==> src/rtl/if_prefetch_queue.sv <==
// Instruction prefetch: sequential fetch over a req/ack imem port into a DEPTH-entry {pc,ins} FIFO.
// A zero-wait ack reaches IR the next cycle; fetch pauses when full, stall holds the head, Flash discards.
module if_prefetch_queue #(
  parameter int          DEPTH    = 4,
  parameter logic [31:0] RESET_PC = 32'h0000_0000,
  parameter int          CW       = $clog2(DEPTH + 1)
) (
  input  logic          CLK,
  input  logic          RST,
  input  logic          stall,
  input  logic          Flash,
  input  logic [31:0]   redirectPC,
  output logic          imem_req,
  output logic [31:0]   imem_addr,
  input  logic          imem_ack,
  input  logic [31:0]   imem_data,
  output logic          valid,
  output logic [31:0]   IRIns,
  output logic [31:0]   IRPC,
  output logic [CW-1:0] count
);

  localparam int PW = $clog2(DEPTH);

  typedef enum logic {RUN = 1'b0, DISCARD = 1'b1} state_t;

  state_t        state_q, state_d;
  logic [31:0]   fetch_pc_q, fetch_pc_d;
  logic [31:0]   pend_addr_q, pend_addr_d;
  logic [31:0]   pc_mem  [DEPTH];
  logic [31:0]   ins_mem [DEPTH];
  logic [PW-1:0] rd_ptr_q, wr_ptr_q;
  logic [CW-1:0] count_q;
  logic          req, push, pop, clear, has_entry;

  assign has_entry = (count_q != '0);

  always_ff @(posedge CLK or negedge RST) begin
    if (!RST) begin
      state_q <= RUN;
    end else begin
      state_q <= state_d;
    end
  end

  always_comb begin
    state_d     = state_q;
    fetch_pc_d  = fetch_pc_q;
    pend_addr_d = pend_addr_q;
    req         = 1'b0;
    imem_addr   = fetch_pc_q;
    push        = 1'b0;
    pop         = 1'b0;
    clear       = 1'b0;

    // In RUN the request can only rise when not full, and count cannot grow while it waits,
    // so the request and its address stay stable until the ack.
    case (state_q)
      RUN: req = (count_q < CW'(DEPTH));
      DISCARD: begin
        req       = 1'b1;
        imem_addr = pend_addr_q;
      end
    endcase

    if (Flash) begin
      clear      = 1'b1;
      fetch_pc_d = redirectPC;
      if (state_q == RUN && req && !imem_ack) begin
        pend_addr_d = fetch_pc_q;
        state_d     = DISCARD;
      end else if (state_q == DISCARD && imem_ack) begin
        state_d = RUN;
      end
    end else begin
      pop = has_entry && !stall;
      if (state_q == RUN) begin
        if (req && imem_ack) begin
          push       = 1'b1;
          fetch_pc_d = fetch_pc_q + 32'd4;
        end
      end else if (imem_ack) begin
        state_d = RUN;
      end
    end
  end

  // Reset gates the request so an in-flight transaction is abandoned immediately.
  assign imem_req = RST & req;

  always_ff @(posedge CLK or negedge RST) begin
    if (!RST) begin
      fetch_pc_q  <= RESET_PC;
      pend_addr_q <= 32'h0;
      rd_ptr_q    <= '0;
      wr_ptr_q    <= '0;
      count_q     <= '0;
    end else begin
      fetch_pc_q  <= fetch_pc_d;
      pend_addr_q <= pend_addr_d;
      if (clear) begin
        rd_ptr_q <= '0;
        wr_ptr_q <= '0;
        count_q  <= '0;
      end else begin
        if (push) wr_ptr_q <= wr_ptr_q + PW'(1);
        if (pop)  rd_ptr_q <= rd_ptr_q + PW'(1);
        if (push && !pop) begin
          count_q <= count_q + CW'(1);
        end else if (pop && !push) begin
          count_q <= count_q - CW'(1);
        end
      end
    end
  end

  always_ff @(posedge CLK or negedge RST) begin
    if (!RST) begin
      for (int i = 0; i < DEPTH; i++) begin
        pc_mem[i]  <= 32'h0;
        ins_mem[i] <= 32'h0;
      end
    end else if (push) begin
      pc_mem[wr_ptr_q]  <= fetch_pc_q;
      ins_mem[wr_ptr_q] <= imem_data;
    end
  end

  assign valid = has_entry;
  assign IRIns = has_entry ? ins_mem[rd_ptr_q] : 32'h0;
  assign IRPC  = has_entry ? pc_mem[rd_ptr_q]  : 32'h0;
  assign count = count_q;

endmodule

==> config.mk <==
export PLATFORM = asap7
export DESIGN_NAME = if_prefetch_queue
export DESIGN_NICKNAME = d
export VERILOG_FILES = /design/src/rtl/if_prefetch_queue.sv
export SDC_FILE = /design/constraint.sdc
export NUM_CORES = 1
export LEC_CHECK = 0
export ABC_AREA = 1
export BUFFER_PORTS_ARGS = -buffer_cell BUFx2_ASAP7_75t_R
export CORE_ASPECT_RATIO = 2
export CORE_MARGIN = 1.5
export CORE_UTILIZATION = 37
export CORNER = TC
export CTS_BUF_LIST = BUFx8_ASAP7_75t_R
export CTS_CLUSTER_SIZE = 30
export DETAILED_ROUTE_END_ITERATION = 6
export SLEW_MARGIN = 20
export SYNTH_ARGS = -nofsm -noshare
export SYNTH_HDL_FRONTEND = slang
export SYNTH_SLANG_ARGS = --single-unit
==> constraint.sdc <==
# times in ps, capacitances in fF
create_clock -name CLK -period 580 [get_ports CLK]
set_input_delay 0 -clock CLK [delete_from_list [all_inputs] [get_ports CLK]]
set_output_delay 0 -clock CLK [all_outputs]
set_load 0.5 [all_outputs]
==> run metrics, run 1 <==
Arr. time, crit path=388 ps; CP cell instances=BUFx3 > AO21x1 > AO21x1 > AOI21x1 > BUFx2; Hold Buf Count CTS=325; vias per cell=6.75; area of the multi-input gates=110 µm²; Setup Viol. Count Final=0; DRT Pass-1 Iters=4; share of cells above drive strength 1=29.9%; Final Net Count=2516; die height=39.7 µm; Worst-path clk slew=16 ps; critical path capture point type=output port; Worst Clk Skew=5.22 ps; worst min-delay path category=in -> reg; Tightest Pin Transition=227 ps; hold depth=6; slowest stage delay, CP=79 ps; total number of H-tree levels=2; die outline width=21.3 µm; Static Leak=216 nW; HP Start=redirectPC[2]; Yosys cell types=36; Yosys reg bits=328; initial drt markers=426; initial core utilization=37.3%; Core ar.=667 µm²; most frequent cells in the layout=BUFx2 (494), AO21x1 (474), DFFASRHQNx1 (328), TIEHIx1 (328), NOR2x1 (227); largest net degree at the start of global routing=139; DRC=0; Max Cap Violations=0; Reg2Reg Setup Slack=199 ps; root buffer cell=BUFx8; setup TNS=0 ps; final instance area=309 µm²; Post-DP Area=275 µm²; Seq. cell area=124 µm²; Synth Instances=1685; most used cell, CP=AO21x1; CTS max path bufs=3; Power, Total=3.08 mW; first-pass GRT wire length=9.62 mm; post-route ant nets=0; post-synthesis sequential area ratio=50.0%; clock sinks=328; Tmin final=388 ps; DR WL/cell=2.26 µm; FF-to-FF End=ins_mem[40]$_DFFE_PN0P_; yosys warns=1; commonest non-fill, non-tap cell in the layout=BUFx2; Fmax=2580 MHz; IO buf count=169; Max FO, Critical Path=74; r2r startpoint=count[2]$_DFFE_PN0P_; placer's final routability congestion estimate=0.546; Detailed Place HPWL=3.66 mm; Syn Area/Cell=0.148 µm²; row count=135; critical path required time=580 ps; Reg2Reg Depth=7; full die area=846 µm²; area grow syn2layout=24.4%; outcome=complete, no violations; Placed Cells=2345; post-CTS setup buffers=0; worst skew pair latency=85 ps; DRT Wirelength=6.20 mm; I/O pins=170; Final Max Slew Viols=0; fin crit share=67.0%; total CTS buffers=38; DR vias=18542; RSZ-0062 raised after global routing=no; critical path's slowest cell=BUFx3; worst relative slew slack=29.2%; Total Routing Usage GR=8.72%; Hold Vio Cnt, Final=0; vias in the first global route=18124; fill count=3426; cell area after technology mapping=249 µm²; CTS tree=built; Fin Hold WS=6.64 ps; Crit Path Class=reg -> out; final non-filler cell total=2745; gr ovfl total=0; worst vdd ir=4.28 mV; ANT cells=0; critical path startpoint category=flip-flop; PwrDens=9950 mW/mm²; Hold EP=fetch_pc_q[2]$_DFFE_PN0P_
[sequential cells by signal, indices dropped and copies added (netlist names)]
| name | cells |
|---|---|
| state_q | 1 |
| wr_ptr_q | 2 |
| count | 3 |
| pend_addr_q | 32 |
| ins_mem | 128 |
| rd_ptr_q | 2 |
| fetch_pc_q | 32 |
| pc_mem | 128 |
[cell families after synthesis]
family	Yosys count	synth area share (%)
fa+ha+maj	1	0.0821
flops	328	50.0
compound gates	732	28.2
buf+inv	186	5.80
simple gates	429	15.4
xor+xnor	8	0.516
other cells	1	0.0176
[worst max-delay path: cells and delay by family, from the launching register on]
kind,cells,cell delay [ps]
buffers and inverters,2,105
AOI/OAI and AO/OA,3,89
DFF,1,75
[per-layer routing]
layer  track usage (%)  vias to the layer above  wire [µm]
M7                   0                        -          0
M6                   0                        0          0
M5                1.80                        0        159
M4                1.62                      122        403
M3                19.8                      825       3340
M2                18.9                    10709       2300
M1                   -                     6886          -
[worst max-delay path by stage]
stage / slack (ps) / depth (start not counted) / startpoint / endpoint
global route: 176 / 5 / rd_ptr_q[0]$_DFFE_PN0P_ / IRIns[6]
floorplan: 288 / 9 / fetch_pc_q[2]$_DFFE_PN0P_ / fetch_pc_q[27]$_DFFE_PN0P_
global placement: 236 / 7 / count[2]$_DFFE_PN0P_ / ins_mem[2]$_DFFE_PN0P_
CTS: 162 / 6 / rd_ptr_q[1]$_DFFE_PN0P_ / IRPC[15]
finish: 192 / 5 / rd_ptr_q[0]$_DFFE_PN0P_ / IRIns[6]
detailed placement: 227 / 6 / count[2]$_DFFE_PN0P_ / ins_mem[104]$_DFFE_PN0P_
[power breakdown]
group          switching [mW]  leakage (nW)  internal, mW  total [mW]
clock                   0.241          11.9         0.281       0.522
sequential              0.190          61.6          1.02        1.21
combinational           0.623           142         0.729        1.35
total                    1.05           216          2.03        3.08
[synthesized netlist by cell type (all sizes together)]
cell | number | area, µm²
TIEHI | 1 | 0.0437
OR2 | 1 | 0.0875
AO22 | 8 | 1.05
DFFASRHQN | 328 | 124
AO221 | 3 | 0.437
AOI21 | 68 | 7.93
NOR2 | 228 | 20.0
AOI221 | 1 | 0.204
AO32 | 3 | 0.350
NAND2 | 161 | 14.1
INV | 55 | 2.46
FA | 1 | 0.204
OR3 | 3 | 0.262
BUF | 131 | 12.0
XOR2 | 8 | 1.28
AND2 | 10 | 0.875
NOR3 | 2 | 0.321
NAND3 | 4 | 0.642
OR4 | 1 | 0.102
AO21 | 474 | 41.5
AND4 | 1 | 0.102
OA211 | 1 | 0.117
AND3 | 18 | 1.69
OAI22 | 1 | 0.146
OAI21 | 25 | 2.92
AOI22 | 12 | 1.75
OA21 | 136 | 13.9
[through the flow]
step | utilization [%] | worst slack [ps]
after floorplan | - | 288
after global placement | 41.2 | 236
after detailed placement | 41.2 | 227
after CTS | 46.2 | 162
after global routing | 46.4 | 176
final | 46.4 | 192
[area by class of cell]
cell class	count	share of cell area (%)
Clock buffer	47	2.66
Timing Repair Buffer	525	13.3
Multi-Input combinational cell	1170	35.5
Inverter	55	0.815
Clock inverter	22	0.334
Sequential cell	328	40.2
Tap cell	270	2.54
Tie cell	328	4.64
(Power assumes the default switching activity.)
==> run 2, diff against run 1 <==
Settings changed: ABC_AREA 1 to 0.
Clock period 580 ps to 370 ps, I/O delays scaled along.
==> run 2 against run 1 <==
Net effect: worst hold slack improved by 0.68 ps; power increased by 65%; synthesized area is 2.7% higher; count of clock-buffer cells in the layout down 5; via count increased by 2.8%; global-route usage up 0.078 points; critical path depth rose by 1; sequential cell count unchanged.
==> run metrics, run 2 <==
Max Cap Violations=0 (unchanged); Placed Cells=2457 (+4.8%); Fmax=2750 MHz; Arr. time, crit path=364 ps (-25 ps); Core ar.=685 µm² (+2.7%); Max FO, Critical Path=95 (+28%); final non-filler cell total=2841 (+3.5%); full die area=867 µm² (+2.4%); top_reg_cell synth=DFFASRHQNx1; Yosys cell types=29 (-19%); Reg2Reg Setup Slack=24 ps (-175 ps); yosys warns=1 (unchanged); area of the multi-input gates=113 µm² (+2.4%); Reg2Reg Depth=6 (-1); post-synthesis compound-gate area fraction=23.2% (-5.0 points); row count=137 (+1.5%); worst min-delay path category=in -> reg; HP Start=imem_data[22]; critical path capture point type=output port; Seq. cell area=124 µm² (unchanged); biggest regs=ins_mem: 128 flops, pc_mem: 128 flops; Syn Area/Cell=0.143 µm² (-2.9%); placer's final routability congestion estimate=0.535 (-2.1%); PwrDens=15900 mW/mm² (+60%); Final Max Slew Viols=0 (unchanged); commonest non-fill, non-tap cell in the layout=BUFx2; Post-synth top cells=DFFASRHQNx1 (328), NAND2x1 (210), AND2x2 (202); Detailed Place HPWL=3.88 mm (+6.2%); synth top area cells=DFFASRHQNx1 (49%), NAND2x1 (7.2%), AND2x2 (6.9%); most frequent cells in the layout=BUFx2 (484), DFFASRHQNx1 (328), TIEHIx1 (328); outcome=complete, no violations; fin crit share=98.3%; gr ovfl total=0 (unchanged); fill count=3449 (+0.67%); Synth Instances=1783 (+5.8%); worst vdd ir=6.91 mV (+61%); critical path startpoint category=flip-flop; die outline width=21.6 µm (+1.2%); critical path required time=370 ps (-210 ps); Total Routing Usage GR=8.80% (+0.078 points); FF-to-FF End=fetch_pc_q[26]$_DFFE_PN0P_; vias in the first global route=18234 (+0.61%); Power, Total=5.08 mW (+65%); Hold Vio Cnt, Final=0 (unchanged); total CTS buffers=38 (unchanged); ys async rst share=100% (unchanged); Setup Viol. Count Final=0 (unchanged); DRT Pass-1 Iters=4 (unchanged); Tightest Pin Transition=168 ps (-58.8 ps); post-route ant nets=0 (unchanged); DR WL/cell=2.24 µm (-0.75%); cell with the most instances after synthesis=DFFASRHQNx1; post-synthesis simple-gate area fraction=19.3% (+3.9 points); total number of H-tree levels=2 (unchanged); Hold EP=ins_mem[118]$_DFFE_PN0P_; area grow syn2layout=24.6%; hold depth=6 (unchanged); DRT Wirelength=6.37 mm (+2.7%); RSZ-0062 raised after global routing=no; I/O pins=170 (unchanged); share of cells above drive strength 1=43.2% (+13 points); IO buf count=169 (unchanged); CTS tree=built; Crit Path Class=reg -> out; largest family of logic cells by synthesized area=compound AO/OA/AOI/OAI gates; post-synthesis sequential area ratio=48.7% (-1.3 points); Worst-path clk slew=16 ps (about the same); root buffer cell=BUFx8; synthesized-area fraction occupied by adder cells=0.0799% (-0.0022 points); ANT cells=0 (unchanged); initial drt markers=316 (-26%); cell area after technology mapping=256 µm² (+2.7%); Yosys reg bits=328 (unchanged); worst relative slew slack=47.6% (+18 points); Worst Clk Skew=8.29 ps (+3.08 ps); XOR/XNOR Fraction of Synth Area=1.38% (+0.86 points); Final Net Count=2612 (+3.8%); DRC=0 (unchanged); dominant cell type by area after synthesis=DFFASRHQNx1; vias per cell=6.71 (-0.66%); worst skew pair latency=87 ps (+2 ps); Tmin final=364 ps; Layout Utilization=46.5% (+0.095 points); die height=40.2 µm (+1.3%); first-pass GRT wire length=9.83 mm (+2.1%); initial core utilization=37.3% (about the same); share of the synthesized area in the top cell type=48.7% (-1.3 points); clock sinks=328 (unchanged); CTS max path bufs=3 (unchanged); Fin Hold WS=7.32 ps (+0.678 ps); setup TNS=0 ps (unchanged); Static Leak=231 nW (+6.9%); r2r startpoint=fetch_pc_q[8]$_DFFE_PN0P_; DR vias=19064 (+2.8%); largest net degree at the start of global routing=96 (-31%)
-- run 2: cell types whose count changed after synthesis, moves of 96 or more --
cell,delta
OA211x2,+129
INVx1,+96
AND2x2,+192
NOR2x1,-158
AO21x1,-315
-- run 2: cells by family (layout without fill, tap and decap cells) --
group | Yosys count | count (layout)
XOR/XNOR | 22 | 22
other | 1 | 328
AND/OR/NAND/NOR | 555 | 555
buffers and inverters | 311 | 768
AO/OA/AOI/OAI | 565 | 565
adder cells (fa/ha/maj) | 1 | 1
flip-flops | 328 | 328
-- run 2: power breakdown --
group | total, mW | leakage, nW | switching, mW | internal (mW)
Sequential | 1.90 | 57.7 | 0.276 | 1.62
Clock | 0.778 | 10.9 | 0.380 | 0.398
Combinational | 2.40 | 162 | 1.06 | 1.34
Total | 5.08 | 231 | 1.72 | 3.36
-- run 2: metal layers --
layer  track usage [%]  vias up  wire, µm
M5                1.72        0       153
M3                19.8      988      3410
M2                19.2    10883      2280
M7                   0        -         0
M1                   -     7064         -
M6                   0        0         0
M4                1.82      129       523
-- run 2: area by class of cell --
class | count | share of cell area (%)
clock buffer | 42 | 2.31
clock inverter | 23 | 0.371
inverter | 148 | 2.05
multi-input combinational | 1143 | 35.4
sequential | 328 | 39.0
tap | 274 | 2.51
tie | 328 | 4.51
timing repair buffer | 555 | 13.9
-- run 2: how the worst max path moves through the flow --
stage	start	to	slack (ps)	depth (start not counted)
finish	rd_ptr_q[0]$_DFFE_PN0P_	IRIns[20]	6	6
global route	rd_ptr_q[0]$_DFFE_PN0P_	IRIns[10]	3	6
CTS	rd_ptr_q[0]$_DFFE_PN0P_	IRIns[26]	12	5
detailed placement	count[2]$_DFFE_PN0P_	fetch_pc_q[14]$_DFFE_PN0P_	42	5
global placement	count[2]$_DFFE_PN0P_	fetch_pc_q[14]$_DFFE_PN0P_	48	5
floorplan	fetch_pc_q[3]$_DFFE_PN0P_	fetch_pc_q[14]$_DFFE_PN0P_	48	7
-- run 2: per-stage QoR --
step	cell area, µm²	setup WS [ps]
after floorplan	270	47.9
after global placement	286	47.8
after detailed placement	286	41.8
after CTS	318	12.2
after global routing	318	2.94
final	318	6.38
-- run 2: worst max-delay path, cell delays in order (launching register included) --
cell	delay (ps)
DFFASRHQNx1	56
BUFx3	28
BUFx24	34
NAND2x1	38
OA211x2	33
OA21x2	21
BUFx2	19
-- run 2: what timing repair did --
action / in CTS / in global routing
setup buffers: 1 / 1
hold buffers: 317 / 0
setup endpoints to repair: 44 / 44
hold endpoints to repair: 257 / 0
==> run 3, diff against run 2 <==
Settings changed: ABC_AREA 0 to 1.
==> run 3 against run 2 <==
Net effect: sequential share of layout area grew 1.1 points; routed wire length shrank 2.7%; highest routed layer unchanged; first-iteration DRC count grew 10%.
==> run metrics, run 3 (synthesis results as in run 1) <==
total CTS buffers=38 (unchanged); Tightest Pin Transition=207 ps (+39.6 ps); initial drt markers=349 (+10%); largest net degree at the start of global routing=130 (+35%); Placed Cells=2364 (-3.8%); Fmax=2790 MHz (+1.5%); vias per cell=6.70 (about the same); area grow syn2layout=24.4%; area of the multi-input gates=110 µm² (-2.3%); Static Leak=217 nW (-6.1%); post-CTS setup buffers=0 (-1); Final Net Count=2527 (-3.3%); Max FO, Critical Path=82 (-14%); die height=39.7 µm (-1.2%); critical path's slowest cell=DFFASRHQNx1; WP buf/inv=3 (unchanged); critical path startpoint category=flip-flop; Switch Pwr=1.65 mW (-4.1%); Worst Clk Skew=5.56 ps (-2.74 ps); DRC=0 (unchanged); clock sinks=328 (unchanged); WL M3=3.48 mm (+1.9%); Post-DP Area=277 µm² (-3.3%); fill count=3365 (-2.4%); DRT Wirelength=6.20 mm (-2.7%); critical path capture point type=output port; gr ovfl total=0 (unchanged); Total Routing Usage GR=8.74% (-0.052 points); most used cell, CP=AO21x1; setup TNS=0 ps (unchanged); Seq pwr share=39.4% (+2.0 points); M4 WL=423 µm (-19%); I/O pins=170 (unchanged); most frequent cells in the layout=BUFx2 (490), AO21x1 (474), DFFASRHQNx1 (328), TIEHIx1 (328), NOR2x1 (227); worst skew pair latency=84 ps (-3 ps); IO buf count=169 (unchanged); share of cells above drive strength 1=30.3% (-13 points); DR vias=18411 (-3.4%); final non-filler cell total=2746 (-3.3%); worst relative slew slack=35.2% (-12 points); Layout Utilization=46.4% (-0.11 points); critical path required time=370 ps (about the same); pre-CTS setup slack=46.9 ps (+5.09 ps); Tmin final=358 ps (-5.25 ps); Detailed Place HPWL=3.84 mm (-1.2%); outcome=complete, no violations; worst vdd ir=5.71 mV (-17%); die outline width=21.3 µm (-1.2%); Seq. cell area=124 µm² (unchanged); placer's final routability congestion estimate=0.546 (+2.2%); row count=135 (-1.5%); Worst-path clk slew=16 ps (about the same); RSZ-0062 raised after global routing=no; root buffer cell=BUFx8; Clock power frac=16.4% (+1.1 points); Max Cap Violations=0 (unchanged); worst min-delay path category=in -> reg; final instance area=309 µm² (-2.8%); critical path depth=6 (unchanged); first-pass GRT wire length=9.62 mm (-2.1%); vias in the first global route=17743 (-2.7%); Int Power=3.15 mW (-6.3%); CP cell instances=INVx4 > BUFx6f > AO21x1 > AO21x1 > AOI21x1 > BUFx2; ANT cells=0 (unchanged); Core ar.=667 µm² (-2.6%); Fin Hold WS=6.98 ps (-0.339 ps); post-route ant nets=0 (unchanged); hold depth=6 (unchanged); combinational share of power=44.2% (-3.1 points); Reg2Reg Depth=6 (unchanged); largest delay contributor family on the critical path=compound AO/OA/AOI/OAI gates; DR WL/cell=2.26 µm (+0.68%); CTS max path bufs=3 (unchanged); PwrDens=15500 mW/mm² (-2.8%); Switching Fraction=34.3% (+0.51 points); Power, Total=4.79 mW (-5.6%); Arr. time, crit path=358 ps (-5 ps); Final Max Slew Viols=0 (unchanged); CTS tree=built; Setup Viol. Count Final=0 (unchanged); initial core utilization=37.3% (about the same); biggest regs=ins_mem: 128 flops, pc_mem: 128 flops; Crit Path Class=reg -> out; slowest stage delay, CP=78 ps (+23 ps); commonest non-fill, non-tap cell in the layout=BUFx2; M2 WL=2.15 mm (-5.8%); total number of H-tree levels=2 (unchanged); Hold Vio Cnt, Final=0 (unchanged); DRT Pass-1 Iters=4 (unchanged); full die area=846 µm² (-2.4%); Worst Slack Setup Final=11.6 ps (+5.25 ps); fin crit share=96.9% (-1.4 points)
==> run 3: power by group through the flow <==
stage | clock network, mW | registers [mW] | logic, mW
final | 0.786 | 1.89 | 2.12
after floorplan | 0 | 1.88 | 1.53
after global placement | 0 | 1.91 | 1.99
after CTS | 0.802 | 1.89 | 2.14
after global routing | 0.834 | 1.92 | 2.24
after detailed placement | 0 | 1.91 | 2.01
==> run 3: tightest hold or removal path, delay by kind of cell <==
kind	cells	cell delay (ps)
buf+inv	5	83
compound gates	1	22
==> run 3: path summary, 6_finish.rpt <==
kind | from | slack (ps) | endpoint
min in group asynchronous | RST | 18 | pc_mem[108]$_DFFE_PN0P_
worst min register to register | ins_mem[117]$_DFFE_PN0P_ | 69 | ins_mem[117]$_DFFE_PN0P_
worst max register to register | count[2]$_DFFE_PN0P_ | 22 | ins_mem[105]$_DFFE_PN0P_
worst min-delay path | redirectPC[7] | 7 | fetch_pc_q[7]$_DFFE_PN0P_
max in group asynchronous | RST | 282 | pc_mem[125]$_DFFE_PN0P_
worst max-delay path | rd_ptr_q[0]$_DFFE_PN0P_ | 12 | IRPC[28]
==> run 3: area by class of cell <==
| type | instances | area share [%] |
|---|---|---|
| Sequential cell | 328 | 40.2 |
| Clock buffer | 45 | 2.54 |
| Inverter | 55 | 0.815 |
| Multi-Input combinational cell | 1170 | 35.5 |
| Tap cell | 270 | 2.54 |
| Timing Repair Buffer | 536 | 13.5 |
| Tie cell | 328 | 4.64 |
| Clock inverter | 14 | 0.240 |
==> run 3: routing by layer <==
layer	up-vias	GRT usage [%]	share of wire, %
M7	-	0	0
M1	6898	-	-
M4	115	1.61	6.8
M3	815	20.8	56
M2	10583	17.9	35
M6	0	0	0
M5	0	1.69	2.4
==> run 3: timing repair <==
item                                    CTS  global route
hold buffers                            323             0
endpoints found under the setup margin    0             6
endpoints found under the hold margin   300             0
